===== src/rtl/tlbrd_unit.sv =====
// rtl/tlbrd_unit.sv - TLBRD sequencer: reads one TLB entry and strobes it into the TLB CSRs.
module tlbrd_unit #(
  parameter int TLB_NUM = 16,
  parameter int IDX_W   = 4
) (
  input  logic             clk,
  input  logic             rst,
  input  logic             tlbrd_req,
  input  logic             flush,
  input  logic [IDX_W-1:0] tlbidx_index,
  output logic             tlb_rd_en,
  output logic [IDX_W-1:0] tlb_rd_addr,
  input  logic             tlb_e,
  input  logic [18:0]      tlb_vppn,
  input  logic [5:0]       tlb_ps,
  input  logic [9:0]       tlb_asid,
  input  logic             tlb_g,
  input  logic [19:0]      tlb_ppn0,
  input  logic [5:0]       tlb_flags0,
  input  logic [19:0]      tlb_ppn1,
  input  logic [5:0]       tlb_flags1,
  output logic             TLBRD_en,
  output logic [19:0]      TLB_PPN_0,
  output logic [5:0]       TLB_flags_0,
  output logic             TLB_G_0,
  output logic [19:0]      TLB_PPN_1,
  output logic [5:0]       TLB_flags_1,
  output logic             TLB_G_1,
  output logic [18:0]      TLB_VPPN,
  output logic [5:0]       TLB_PS,
  output logic [9:0]       TLB_ASID,
  output logic             TLB_NE,
  output logic             tlbrd_busy,
  output logic             tlbrd_done
);

  typedef enum logic [1:0] {S_IDLE, S_RD, S_WB} state_t;

  typedef struct packed {
    logic [19:0] ppn0;
    logic [5:0]  flags0;
    logic [19:0] ppn1;
    logic [5:0]  flags1;
    logic        g;
    logic [18:0] vppn;
    logic [5:0]  ps;
    logic [9:0]  asid;
    logic        ne;
  } fld_t;

  // One extra bit so TLB_NUM == 2**IDX_W is representable.
  localparam logic [IDX_W:0] NUM_W = (IDX_W + 1)'(TLB_NUM);

  state_t           state_q, state_d;
  logic [IDX_W-1:0] idx_q, idx_d;
  fld_t             fld_q, fld_d;
  logic             accept;
  logic             wb_fire;
  logic             entry_ok;

  assign entry_ok = tlb_e && ({1'b0, idx_q} < NUM_W);

  always_comb begin
    state_d = state_q;
    idx_d   = idx_q;
    fld_d   = fld_q;
    accept  = 1'b0;
    wb_fire = 1'b0;
    case (state_q)
      S_IDLE: begin
        if (tlbrd_req && !flush && !rst) begin
          accept  = 1'b1;
          idx_d   = tlbidx_index;
          state_d = S_RD;
        end
      end
      S_RD: begin
        if (flush) begin
          state_d = S_IDLE;
        end else begin
          state_d = S_WB;
          if (entry_ok) begin
            fld_d.ppn0   = tlb_ppn0;
            fld_d.flags0 = tlb_flags0;
            fld_d.ppn1   = tlb_ppn1;
            fld_d.flags1 = tlb_flags1;
            fld_d.g      = tlb_g;
            fld_d.vppn   = tlb_vppn;
            fld_d.ps     = tlb_ps;
            fld_d.asid   = tlb_asid;
            fld_d.ne     = 1'b0;
          end else begin
            fld_d    = '0;
            fld_d.ne = 1'b1;
          end
        end
      end
      S_WB: begin
        state_d = S_IDLE;
        wb_fire = !flush;
      end
      default: state_d = S_IDLE;
    endcase
  end

  always_ff @(posedge clk or posedge rst) begin
    if (rst) begin
      state_q <= S_IDLE;
      idx_q   <= '0;
      fld_q   <= '0;
    end else begin
      state_q <= state_d;
      idx_q   <= idx_d;
      fld_q   <= fld_d;
    end
  end

  // Address goes out combinationally in the accept cycle so data lands in RD.
  assign tlb_rd_en   = accept;
  assign tlb_rd_addr = accept ? tlbidx_index : idx_q;

  assign TLBRD_en    = wb_fire;
  assign tlbrd_done  = wb_fire;
  assign tlbrd_busy  = (state_q != S_IDLE);

  assign TLB_PPN_0   = fld_q.ppn0;
  assign TLB_flags_0 = fld_q.flags0;
  assign TLB_G_0     = fld_q.g;
  assign TLB_PPN_1   = fld_q.ppn1;
  assign TLB_flags_1 = fld_q.flags1;
  assign TLB_G_1     = fld_q.g;
  assign TLB_VPPN    = fld_q.vppn;
  assign TLB_PS      = fld_q.ps;
  assign TLB_ASID    = fld_q.asid;
  assign TLB_NE      = fld_q.ne;

endmodule


===== config.mk =====
export PLATFORM = ihp-sg13g2
export DESIGN_NAME = tlbrd_unit
export DESIGN_NICKNAME = d
export VERILOG_FILES = /design/src/rtl/tlbrd_unit.sv
export SDC_FILE = /design/constraint.sdc
export NUM_CORES = 1
export LEC_CHECK = 0
export ABC_AREA = 1
export BUFFER_PORTS_ARGS = -buffer_cell sg13g2_buf_2
export CAP_MARGIN = 20
export CELL_PAD_IN_SITES_DETAIL_PLACEMENT = 1
export CELL_PAD_IN_SITES_GLOBAL_PLACEMENT = 1
export CORE_ASPECT_RATIO = 0.75
export CORE_UTILIZATION = 41
export CTS_BUF_LIST = sg13g2_buf_4 sg13g2_buf_8
export CTS_CLUSTER_SIZE = 4
export DETAILED_ROUTE_END_ITERATION = 6
export MAX_ROUTING_LAYER = Metal4
export PLACE_DENSITY = 0.95
export SLEW_MARGIN = 15
export SYNTH_ARGS = -nofsm -noshare
export SYNTH_HDL_FRONTEND = slang
export SYNTH_SLANG_ARGS = --single-unit

===== constraint.sdc =====
create_clock -name clk -period 4.5 [get_ports clk]
set_input_delay 0.9 -clock clk [delete_from_list [all_inputs] [get_ports clk]]
set_output_delay 0.9 -clock clk [all_outputs]
set_load 0.01 [all_outputs]

==> results of run 1 <==
## stage by stage
| stage | hold slack, ps | total power (uW) | utilization (%) |
|---|---|---|---|
| final | 286.5 | 2143 | 54.31 |
| after global routing | 301.3 | 2228 | 54.31 |
| after CTS | 289.5 | 2160 | 54.31 |
| after detailed placement | 279.8 | 1682 | 51.99 |
| after global placement | 276.3 | 1662 | 51.99 |
| after floorplan | 291.8 | 1502 | - |
## cells in the final DEF (no fill, tap or decap)
cell,count
nand3_1,6
nor3_1,2
buf_2,194
dfrbpq_1,95
o21ai_1,89
nor2_2,1
nand2_1,185
buf_8,17
inv_1,9
buf_1,57
nor2_1,1
## worst max-delay path, delay by kind of cell
kind / cells / cell delay, ps
buffers and inverters: 3 / 180
AND/OR/NAND/NOR: 4 / 450
## how the worst max path moves through the flow
stage / from / to / slack [ps] / depth (start not counted)
CTS: tlbrd_req / tlb_rd_addr[2] / 2050 / 7
floorplan: rst / TLB_ASID[0] / 1750 / 1
detailed placement: tlbrd_req / tlb_rd_addr[2] / 2060 / 7
finish: tlbrd_req / tlb_rd_addr[2] / 2050 / 7
global route: tlbrd_req / tlb_rd_addr[2] / 1960 / 7
global placement: tlbrd_req / tlb_rd_addr[1] / 2160 / 7
## state kept, by name (all words and copies together) (netlist names)
register	flops
TLB_ASID	10
TLB_G_0	1
TLB_NE	1
TLB_PPN_0	20
TLB_PPN_1	20
TLB_PS	6
TLB_VPPN	19
TLB_flags_0	6
TLB_flags_1	6
idx_q	4
state_q	2
## final cells by class
class                      instances  share of cell area, %
clock buffer                      17                  4.213
clock inverter                     1                0.05719
timing repair buffer             251                  22.84
multi-input combinational        284                  23.54
sequential                        95                  48.89
inverter                           8                 0.4575
## routing by layer
layer / global-route usage (%) / up-vias / wire length [um]
Metal5: - / - / 0
Metal4: 0 / 0 / 176
Metal3: 13.50 / 29 / 8067
Metal2: 22.41 / 1658 / 10590
Metal1: - / 1895 / -
## power by group
| part | internal [uW] | switching [uW] |
|---|---|---|
| clock network | 276 | 201 |
| logic | 133 | 157 |
| registers | 1330 | 49.1 |
## cells by family (layout without fill, tap and decap cells)
family,Yosys count,count (layout),share of synthesized area [%]
AND/OR/NAND/NOR,195,195,19.41
flip-flops,95,95,63.01
AO/OA/AOI/OAI,89,89,10.93
buffers and inverters,40,277,6.657
==> results by group, run 1 <==
Run status
  – Status: complete, but fails checks
  – Failing checks: fanout limit

Setup path
  – R2R setup slack: 2920 ps
  – CP Class: in2out
  – Req. time, crit path: between 3000 and 4000 ps
  – CP arrival: 1550 ps
  – RR Endpoint: TLB_PPN_1[7]
  – CP endpoint kind: output pin
  – Critical Path Max Stage Delay: roughly 230 ps
  – Worst path cell trace: buf_2 -> inv_1 -> nor2_1 -> nand3_1 -> nand2_1 -> nand2_1 -> buf_2
  – CP Launch Type: input port
  – Slowest CP cell: nand3_1
  – Reg2Reg Depth: 10
  – R2R Path Start: state_q[1]
  – Max FO, Critical Path: 6

STA
  – Final setup viols: 0
  – Final Skew: roughly 5.3 ps
  – Worst-margin pin slew: 264.7 ps
  – RSZ-0062 raised after global routing: no
  – Final period util: 54.37%
  – Final Hold Viols: 0
  – Slew HR: roughly 89%
  – Total negative slack: 0 ps
  – Tmin final: around 2400 ps
  – F_max: roughly 400 MHz
  – Pins over their fanout limit: 1
  – Final Max Tran Viols: 0
  – Final worst slack: between 2000 and 2500 ps

Synth
  – Cells after synthesis: roughly 420
  – Cell variety after synth: 11
  – Synth top area share: between 60% and 70%
  – Seq/Total Area, Yosys: a little over three fifths
  – Main flop type after synthesis: dfrbpq_1
  – Syn. warnings: 1
  – Cell with the most instances after synthesis: nand2_1
  – Top cells by count, synth: nand2_1 (185), dfrbpq_1 (95), o21ai_1 (89)
  – Post-Syn Area: 7386 sq um
  – Synth area leader: dfrbpq_1
  – Synth top area cells: dfrbpq_1 (63%), nand2_1 (18%), o21ai_1 (11%)
  – Syn Area/Cell: about 18 sq um
  – Synthesized flop and latch total: 95
  – Mapped Nets: 516

Pwr
  – Max IR drop VDD: 2.077 mV
  – Leak Pwr: a little under 0.5 uW
  – PwrDens: ~230 nW/um^2

Drt
  – Vias per cell: ~5.5
  – 1st-iter DRT viols: 156
  – Via count: between 3k and 4k
  – First-pass DRT Iterations: 4
  – Routed Antenna Nets: 0
  – Post-Route WL: ~19,000 um
  – Wirelength per Cell: approximately 29 um
  – # DRC: 0

Placed design
  – Placed cell area: ~9000 sq um
  – Dpl hpwl: approximately 16,000 um
  – Placed Instances: 638
  – IO buf count: 194
  – RePlAce Congestion: 0.6912
  – Pre-CTS setup slack: around 2000 ps

Global route
  – First-pass GRT wire length: about 29,000 um
  – Number of global-route vias before repair: 3,972
  – Total grt overflow: 0
  – Initial antenna violation count: 0
  – GRT Total Usage: between 10% and 20%
  – Largest net degree at the start of global routing: 17

Layout
  – Share of cells above drive strength 1: approximately 32%
  – Reg area: 4654 sq um
  – Ant. Diodes: 0
  – Finished Cell Area: roughly 9500 sq um
  – Layout net count: around 750
  – Area of the multi-input gates: around 2200 sq um
  – Fill cell count: about 1.2k
  – Post-Layout Cell Count: 656
  – Syn-to-layout area delta: 28.86%

Hold path
  – HP Class: reg2reg
  – Min-delay src: TLB_flags_1[1]
  – Worst Hold Path EP: TLB_flags_1[1]
  – Hold depth: 2

Floorplanning
  – Core area: about 18,000 sq um
  – Num rows: 30
  – Die ar.: 28,730 sq um
  – I/O Pins: a little under 200
  – Die H: 151.2 um
  – Starting Density: between 40% and 50%
  – Die X-Extent: between 150 and 200 um
  – Tap Count: 0

Clocking
  – Max Buffers Root-to-Sink: 2
  – Reg clk slew, reported paths: 30 ps
  – CTS buffer count: 17
  – CTS tree: built
  – Clk Latency, worst-skew pair: 230 ps
  – CTS sink cnt: 95
  – Hold-fix buffer count after cts: 0
  – Clock root cell: buf_8
  – Quantity of gates resized following cts: 0
  – H-Tree Depth: 4
  – Setup bufs post-CTS: 0

Run
  – Max-Cap Viols: 0
Power figures use the tool's default switching activity.
==> run 2, diff against run 1 <==
--- a/config.mk
+++ b/config.mk
@@ -11,12 +11,12 @@
 export CELL_PAD_IN_SITES_DETAIL_PLACEMENT = 1
 export CELL_PAD_IN_SITES_GLOBAL_PLACEMENT = 1
 export CORE_ASPECT_RATIO = 0.75
-export CORE_UTILIZATION = 41
+export CORE_UTILIZATION = 38
 export CTS_BUF_LIST = sg13g2_buf_4 sg13g2_buf_8
 export CTS_CLUSTER_SIZE = 4
 export DETAILED_ROUTE_END_ITERATION = 6
 export MAX_ROUTING_LAYER = Metal4
-export PLACE_DENSITY = 0.95
+export PLACE_DENSITY = 0.9
 export SLEW_MARGIN = 15
 export SYNTH_ARGS = -nofsm -noshare
 export SYNTH_HDL_FRONTEND = slang
==> constraint.sdc (replaced) <==
create_clock -name clk -period 2.47 [get_ports clk]
set_input_delay 0.494 -clock clk [delete_from_list [all_inputs] [get_ports clk]]
set_output_delay 0.494 -clock clk [all_outputs]
set_load 0.01 [all_outputs]
==> run 2 against run 1 <==
  * The run still ends with fanout limit unresolved
  * Largest cell class unchanged
  * Routed wire length increased by 3.1%
  * Non-clock buffer count increased by 5
  * Critical endpoint is now tlb_rd_addr[3]
  * Clock power increased by 82%
  * First-iteration DRC count increased by 6.4%
  * Critical path type unchanged
==> results by group, run 2 (synthesis results as in run 1) <==
STA
  – Final worst slack: 830.8 ps (-1223 ps)
  – Final Skew: 6.435 ps (+1.176 ps)
  – F_max: slightly above 600 MHz
  – RSZ-0062 raised after global routing: no
  – Slew HR: 89.65% (+0.20 points)
  – Final period util: 66.36%
  – Final setup viols: 0 (unchanged)
  – Tmin final: 1639 ps
  – Total negative slack: 0 ps (unchanged)
  – Final Hold Viols: 0 (unchanged)
  – Final Max Tran Viols: 0 (unchanged)
  – Pins over their fanout limit: 1 (unchanged)
  – Worst-margin pin slew: 259.6 ps (-5.105 ps)

Run status
  – Failing checks: fanout limit
  – Status: complete, but fails checks

Clocking
  – CTS tree: built
  – CTS sink cnt: 95 (unchanged)
  – Max Buffers Root-to-Sink: 2 (unchanged)
  – Hold-fix buffer count after cts: 0 (unchanged)
  – Reg clk slew, reported paths: 30 ps (about the same)
  – Clock root cell: buf_8
  – Clk Latency, worst-skew pair: 230 ps (about the same)
  – Setup bufs post-CTS: 0 (unchanged)
  – CTS buffer count: 17 (unchanged)
  – H-Tree Depth: 4 (unchanged)
  – Quantity of gates resized following cts: 0 (unchanged)

Hold path
  – Min-delay src: TLB_flags_0[4]
  – HP Class: reg2reg

Layout
  – Area of the multi-input gates: 2241 sq um (unchanged)
  – Layout net count: 759 (+0.66%)
  – Most frequent cells in the layout: buf_2 (195), nand2_1 (185), dfrbpq_1 (95), o21ai_1 (89), buf_1 (61)
  – Syn-to-layout area delta: 29.38%
  – Most common cell after layout, fill and taps aside: buf_2
  – Util after Layout: 50.87% (-3.4 points)
  – Finished Cell Area: 9556 sq um (+0.40%)
  – Fill cell count: 1,326 (+9.0%)
  – Ant. Diodes: 0 (unchanged)
  – Reg area: 4654 sq um (unchanged)
  – Share of cells above drive strength 1: 32.22% (-0.093 points)

Setup path
  – Critical path launch point: tlbrd_req
  – Reg2Reg Depth: 6 (-4)
  – Top cell family by delay on the critical path: simple AND/OR/NAND/NOR gates
  – R2R Path Start: state_q[1]
  – Slowest CP cell: nand3_1
  – Worst path depth: 7 (unchanged)
  – CP Class: in2out
  – R2R setup slack: 1210 ps (-1710 ps)
  – CP arrival: 1150 ps (-400 ps)
  – Worst path cell trace: buf_2 -> inv_1 -> nor2_1 -> nand3_1 -> nand2_1 -> nand2_1 -> buf_2
  – Critical Path Max Stage Delay: 200 ps (-30 ps)
  – CP Launch Type: input port
  – Buf+Inv Stages, Crit Path: 3 (unchanged)
  – RR Endpoint: TLB_PPN_0[17]
  – CP endpoint kind: output pin
  – Setup crit end: tlb_rd_addr[3]
  – Max FO, Critical Path: 6 (unchanged)
  – Req. time, crit path: 1980 ps (-1620 ps)

Drt
  – 1st-iter DRT viols: 166 (+6.4%)
  – Routed Antenna Nets: 0 (unchanged)
  – Wirelength per Cell: 29.37 um (+2.3%)
  – First-pass DRT Iterations: 4 (unchanged)
  – Metal4 wire length: 280 um (+59%)
  – DR top layer: Metal4
  – Post-Route WL: 19,420 um (+3.1%)
  – Metal3 WL: 8326 um (+3.2%)
  – Metal2 wire length: 10,810 um (+2.0%)
  – Via count: 3,589 (+0.20%)
  – # DRC: 0 (unchanged)
  – Vias per cell: 5.430 (-0.56%)

Floorplanning
  – Starting Density: 39.32% (-2.8 points)
  – Core area: 18,790 sq um (+7.2%)
  – Num rows: 31 (+3.3%)
  – I/O Pins: 195 (unchanged)
  – Die ar.: 30,520 sq um (+6.2%)
  – Die X-Extent: 196.0 um (+3.2%)
  – Die H: 155.7 um (+3.0%)
  – Tap Count: 0 (unchanged)

Placed design
  – IO buf count: 194 (unchanged)
  – Pre-CTS setup slack: 799.2 ps (-1256 ps)
  – Placed cell area: 9150 sq um (+0.42%)
  – RePlAce Congestion: 0.7379 (+6.8%)
  – Dpl hpwl: 16,310 um (+2.6%)

Global route
  – GRT Total Usage: 11.89% (-0.21 points)
  – First-pass GRT wire length: 29,120 um (+0.85%)
  – Number of global-route vias before repair: 4,021 (+1.2%)
  – Initial antenna violation count: 0 (unchanged)
  – Total grt overflow: 0 (unchanged)
  – Largest net degree at the start of global routing: 17 (unchanged)

Pwr
  – Leak Pwr: 0.5661 uW (+16%)
  – PwrDens: 409.3 nW/um^2 (+82%)
  – Max IR drop VDD: 10.35 mV (+400%)

Run
  – Max-Cap Viols: 0 (unchanged)
==> run 2: changes by cell type in the layout (fill, tap and decap cells not counted) <==
cell	delta
buf_2	+1
buf_1	+4
==> run 2: how the worst min path moves through the flow <==
stage / slack, ps / depth (start not counted) / end
floorplan: 290 / 2 / TLB_PPN_1[0]
global placement: 280 / 2 / TLB_PPN_0[2]
detailed placement: 280 / 2 / TLB_PPN_0[8]
CTS: 290 / 2 / TLB_PPN_0[8]
global route: 310 / 2 / TLB_PPN_0[19]
finish: 290 / 2 / TLB_flags_0[4]
==> run 2: layout make-up <==
type                       count  share of cell area, %
multi-input combinational    284                  23.45
sequential                    95                  48.70
timing repair buffer         256                  23.14
clock buffer                  17                  4.196
inverter                       8                 0.4557
clock inverter                 1                0.05696
==> run 2: worst min-delay path: cells and delay by family (launching register included) <==
family | cells | cell delay [ps]
DFF | 1 | 180
and+or+nand+nor | 1 | 40
AOI/OAI and AO/OA | 1 | 40
==> run 2: report_power, final <==
part	internal, uW	switching (uW)
sequential	2420	94.0
clock	502	365
combinational	244	289
total	3160	748
==> run 2: stage by stage <==
stage	power [uW]	cells	hold WS, ps
2_1_floorplan	2736	419	291.8
3_3_place_gp	3032	643	276.7
3_5_place_dp	3070	643	281.1
4_1_cts	3946	661	291.4
5_1_grt	4064	661	305.5
6_report	3911	661	287.8
==> run 2: metal layers <==
metal / global-route usage, % / vias to the layer above
Metal4: 0.07472 / 0
Metal2: 21.62 / 1642
Metal1: - / 1908
Metal3: 13.45 / 39
Metal5: - / -
==> run 3, diff against run 2 <==
--- a/config.mk
+++ b/config.mk
@@ -11,12 +11,12 @@
 export CELL_PAD_IN_SITES_DETAIL_PLACEMENT = 1
 export CELL_PAD_IN_SITES_GLOBAL_PLACEMENT = 1
 export CORE_ASPECT_RATIO = 0.75
-export CORE_UTILIZATION = 38
+export CORE_UTILIZATION = 34
 export CTS_BUF_LIST = sg13g2_buf_4 sg13g2_buf_8
 export CTS_CLUSTER_SIZE = 4
 export DETAILED_ROUTE_END_ITERATION = 6
 export MAX_ROUTING_LAYER = Metal4
-export PLACE_DENSITY = 0.9
+export PLACE_DENSITY = 0.85
 export SLEW_MARGIN = 15
 export SYNTH_ARGS = -nofsm -noshare
 export SYNTH_HDL_FRONTEND = slang
==> constraint.sdc (replaced) <==
create_clock -name clk -period 1.4 [get_ports clk]
set_input_delay 0.28 -clock clk [delete_from_list [all_inputs] [get_ports clk]]
set_output_delay 0.28 -clock clk [all_outputs]
set_load 0.01 [all_outputs]
==> run 3 against run 2 <==
  * Total power grew 77%
  * Cell count grew 0.61%
  * First-iteration DRC count is 28% lower
  * The flow still finishes with violations (fanout limit)
  * Sequential share of layout area decreased by 0.42 points
  * Critical path depth fell by 1
  * Hold slack lost 61 ps
  * Non-clock buffer count up 4
  * Critical path type is now reg2out
  * Count of clock-buffer cells in the layout unchanged
==> results by group, run 3 (synthesis results as in run 1) <==
Run status
  – Status: complete, but fails checks
  – Failing checks: fanout limit

Setup path
  – R2R Path Start: state_q[1]
  – Slowest CP cell: dfrbpq_1
  – Top cell family by delay on the critical path: simple AND/OR/NAND/NOR gates
  – Buf+Inv Stages, Crit Path: 2 (-1)
  – Req. time, crit path: 1120 ps (-860 ps)
  – CP Class: reg2out
  – R2R setup slack: 370 ps (-840 ps)
  – Max FO, Critical Path: 6 (unchanged)
  – Critical Path Max Stage Delay: 200 ps (about the same)
  – Cell repeated most along the worst path: nand2_1
  – CP endpoint kind: output pin
  – CP Launch Type: flop
  – Worst path cell trace: nor2_2 -> nand3_1 -> buf_4 -> nand2_1 -> nand2_1 -> buf_2
  – CP arrival: 1010 ps (-140 ps)
  – Critical path launch point: state_q[0]

Hold path
  – HP Class: in2reg
  – Min-delay src: tlb_vppn[0]

Placed design
  – Placed cell area: 9219 sq um (+0.75%)
  – IO buf count: 194 (unchanged)
  – Pre-CTS setup slack: 178.1 ps (-621.1 ps)
  – Dpl hpwl: 16,360 um (+0.34%)
  – RePlAce Congestion: 0.7104 (-3.7%)

STA
  – Final Max Tran Viols: 0 (unchanged)
  – Final worst slack: 107.6 ps (-723.2 ps)
  – Worst-margin pin slew: 259.3 ps (-0.2794 ps)
  – RSZ-0062 raised after global routing: no
  – Total negative slack: 0 ps (unchanged)
  – Slew HR: 89.66% (about the same)
  – F_max: about 770 MHz
  – Tmin final: approximately 1300 ps
  – Final period util: between 90 and 100%
  – Pins over their fanout limit: 1 (unchanged)
  – Final Skew: 3.695 ps (-2.740 ps)
  – Final Hold Viols: 0 (unchanged)
  – Final setup viols: 0 (unchanged)

Pwr
  – Leak Pwr: 0.7119 uW (+26%)
  – Overall Power: 6915 uW (+77%)
  – Max IR drop VDD: 9.446 mV (-8.7%)
  – PwrDens: 717.3 nW/um^2 (+75%)

Clocking
  – CTS buffer count: 17 (unchanged)
  – Reg clk slew, reported paths: 30 ps (about the same)
  – Clock root cell: buf_8
  – Quantity of gates resized following cts: 0 (unchanged)
  – CTS sink cnt: 95 (unchanged)
  – CTS tree: built
  – Clk Latency, worst-skew pair: 230 ps (about the same)
  – Max Buffers Root-to-Sink: 2 (unchanged)
  – H-Tree Depth: 4 (unchanged)

Floorplanning
  – Tap Count: 0 (unchanged)
  – I/O Pins: 195 (unchanged)
  – Starting Density: 34.85% (-4.5 points)
  – Die H: 162.6 um (+4.4%)
  – Die X-Extent: 205.2 um (+4.7%)
  – Die ar.: 33,370 sq um (+9.3%)
  – Core area: 21,200 sq um (+13%)
  – Num rows: 33 (+6.5%)

Drt
  – Post-Route WL: 19,750 um (+1.7%)
  – Wirelength per Cell: 29.71 um (+1.1%)
  – 1st-iter DRT viols: 119 (-28%)
  – First-pass DRT Iterations: 4 (unchanged)
  – Routed Antenna Nets: 0 (unchanged)
  – # DRC: 0 (unchanged)
  – Vias per cell: 5.534 (+1.9%)
  – Via count: 3,680 (+2.5%)

Global route
  – Largest net degree at the start of global routing: 17 (unchanged)
  – Total grt overflow: 0 (unchanged)
  – Number of global-route vias before repair: 4,139 (+2.9%)
  – First-pass GRT wire length: 29,430 um (+1.1%)
  – Initial antenna violation count: 0 (unchanged)
  – GRT Total Usage: 10.91% (-0.98 points)

Layout
  – Most common cell after layout, fill and taps aside: buf_2
  – Reg area: 4654 sq um (unchanged)
  – Syn-to-layout area delta: 30.51%
  – Share of cells above drive strength 1: 33.53% (+1.3 points)
  – Fill cell count: 1,501 (+13%)
  – Finished Cell Area: 9640 sq um (+0.87%)
  – Ant. Diodes: 0 (unchanged)
  – Area of the multi-input gates: 2241 sq um (unchanged)
  – Most frequent cells in the layout: buf_2 (199), nand2_1 (185), dfrbpq_1 (95), o21ai_1 (89), buf_1 (56)
  – Util after Layout: 45.48% (-5.4 points)
  – Layout net count: 763 (+0.53%)

Run
  – Max-Cap Viols: 0 (unchanged)
## run 3: cell types whose count changed in the layout (fill, tap and decap cells not counted)
cell,delta
inv_2,+1
inv_1,-1
buf_8,+1
buf_1,-5
buf_4,+4
buf_2,+4
## run 3: final timing paths
kind	endpoint	cells after the start
worst max-delay path	tlb_rd_addr[2]	6
max in group asynchronous	TLB_PPN_0[13]	4
worst min-delay path	TLB_VPPN[0]	3
worst min register to register	TLB_flags_0[5]	2
worst max register to register	TLB_flags_1[0]	7
min in group asynchronous	TLB_PPN_1[15]	3
## run 3: cell type report
class                   count  area share [%]
repair buffers            260           23.79
inverters                   8          0.4705
flip-flops and latches     95           48.28
clock buffers              17           4.160
multi-input cells         284           23.24
clock inverters             1         0.05647
## run 3: through the flow
stage / hold slack [ps] / cells
floorplan: 291.8 / 419
global placement: 276.8 / 645
detailed placement: 280.2 / 646
CTS: 209.0 / 664
global route: 201.7 / 665
finish: 226.5 / 665
## run 3: layer usage
layer   up-vias  GRT usage [%]  part of all wire [%]  routed length [um]
Metal1     1911              -                     -                   -
Metal2     1736          19.44                    55               10890
Metal4        0         0.1350                  0.82                 162
Metal5        -              -                     0                   0
Metal3       33          12.63                    44                8697
## run 3: report_power, final
group / total, uW / switching (uW) / internal [uW]
logic: 948 / 509 / 438
registers: 4430 / 169 / 4260
clock network: 1540 / 649 / 886
total: 6910 / 1330 / 5590
## run 3: timing repair
action	4_1_cts	5_1_grt
setup endpoints to repair	0	5
setup buffers	0	1
hold buffers	0	0
endpoints found under the hold margin	0	0
## run 3: tightest hold or removal path, cell delays in order
cell     delay [ps]
buf_2            60
nand2_1          40
o21ai_1          50
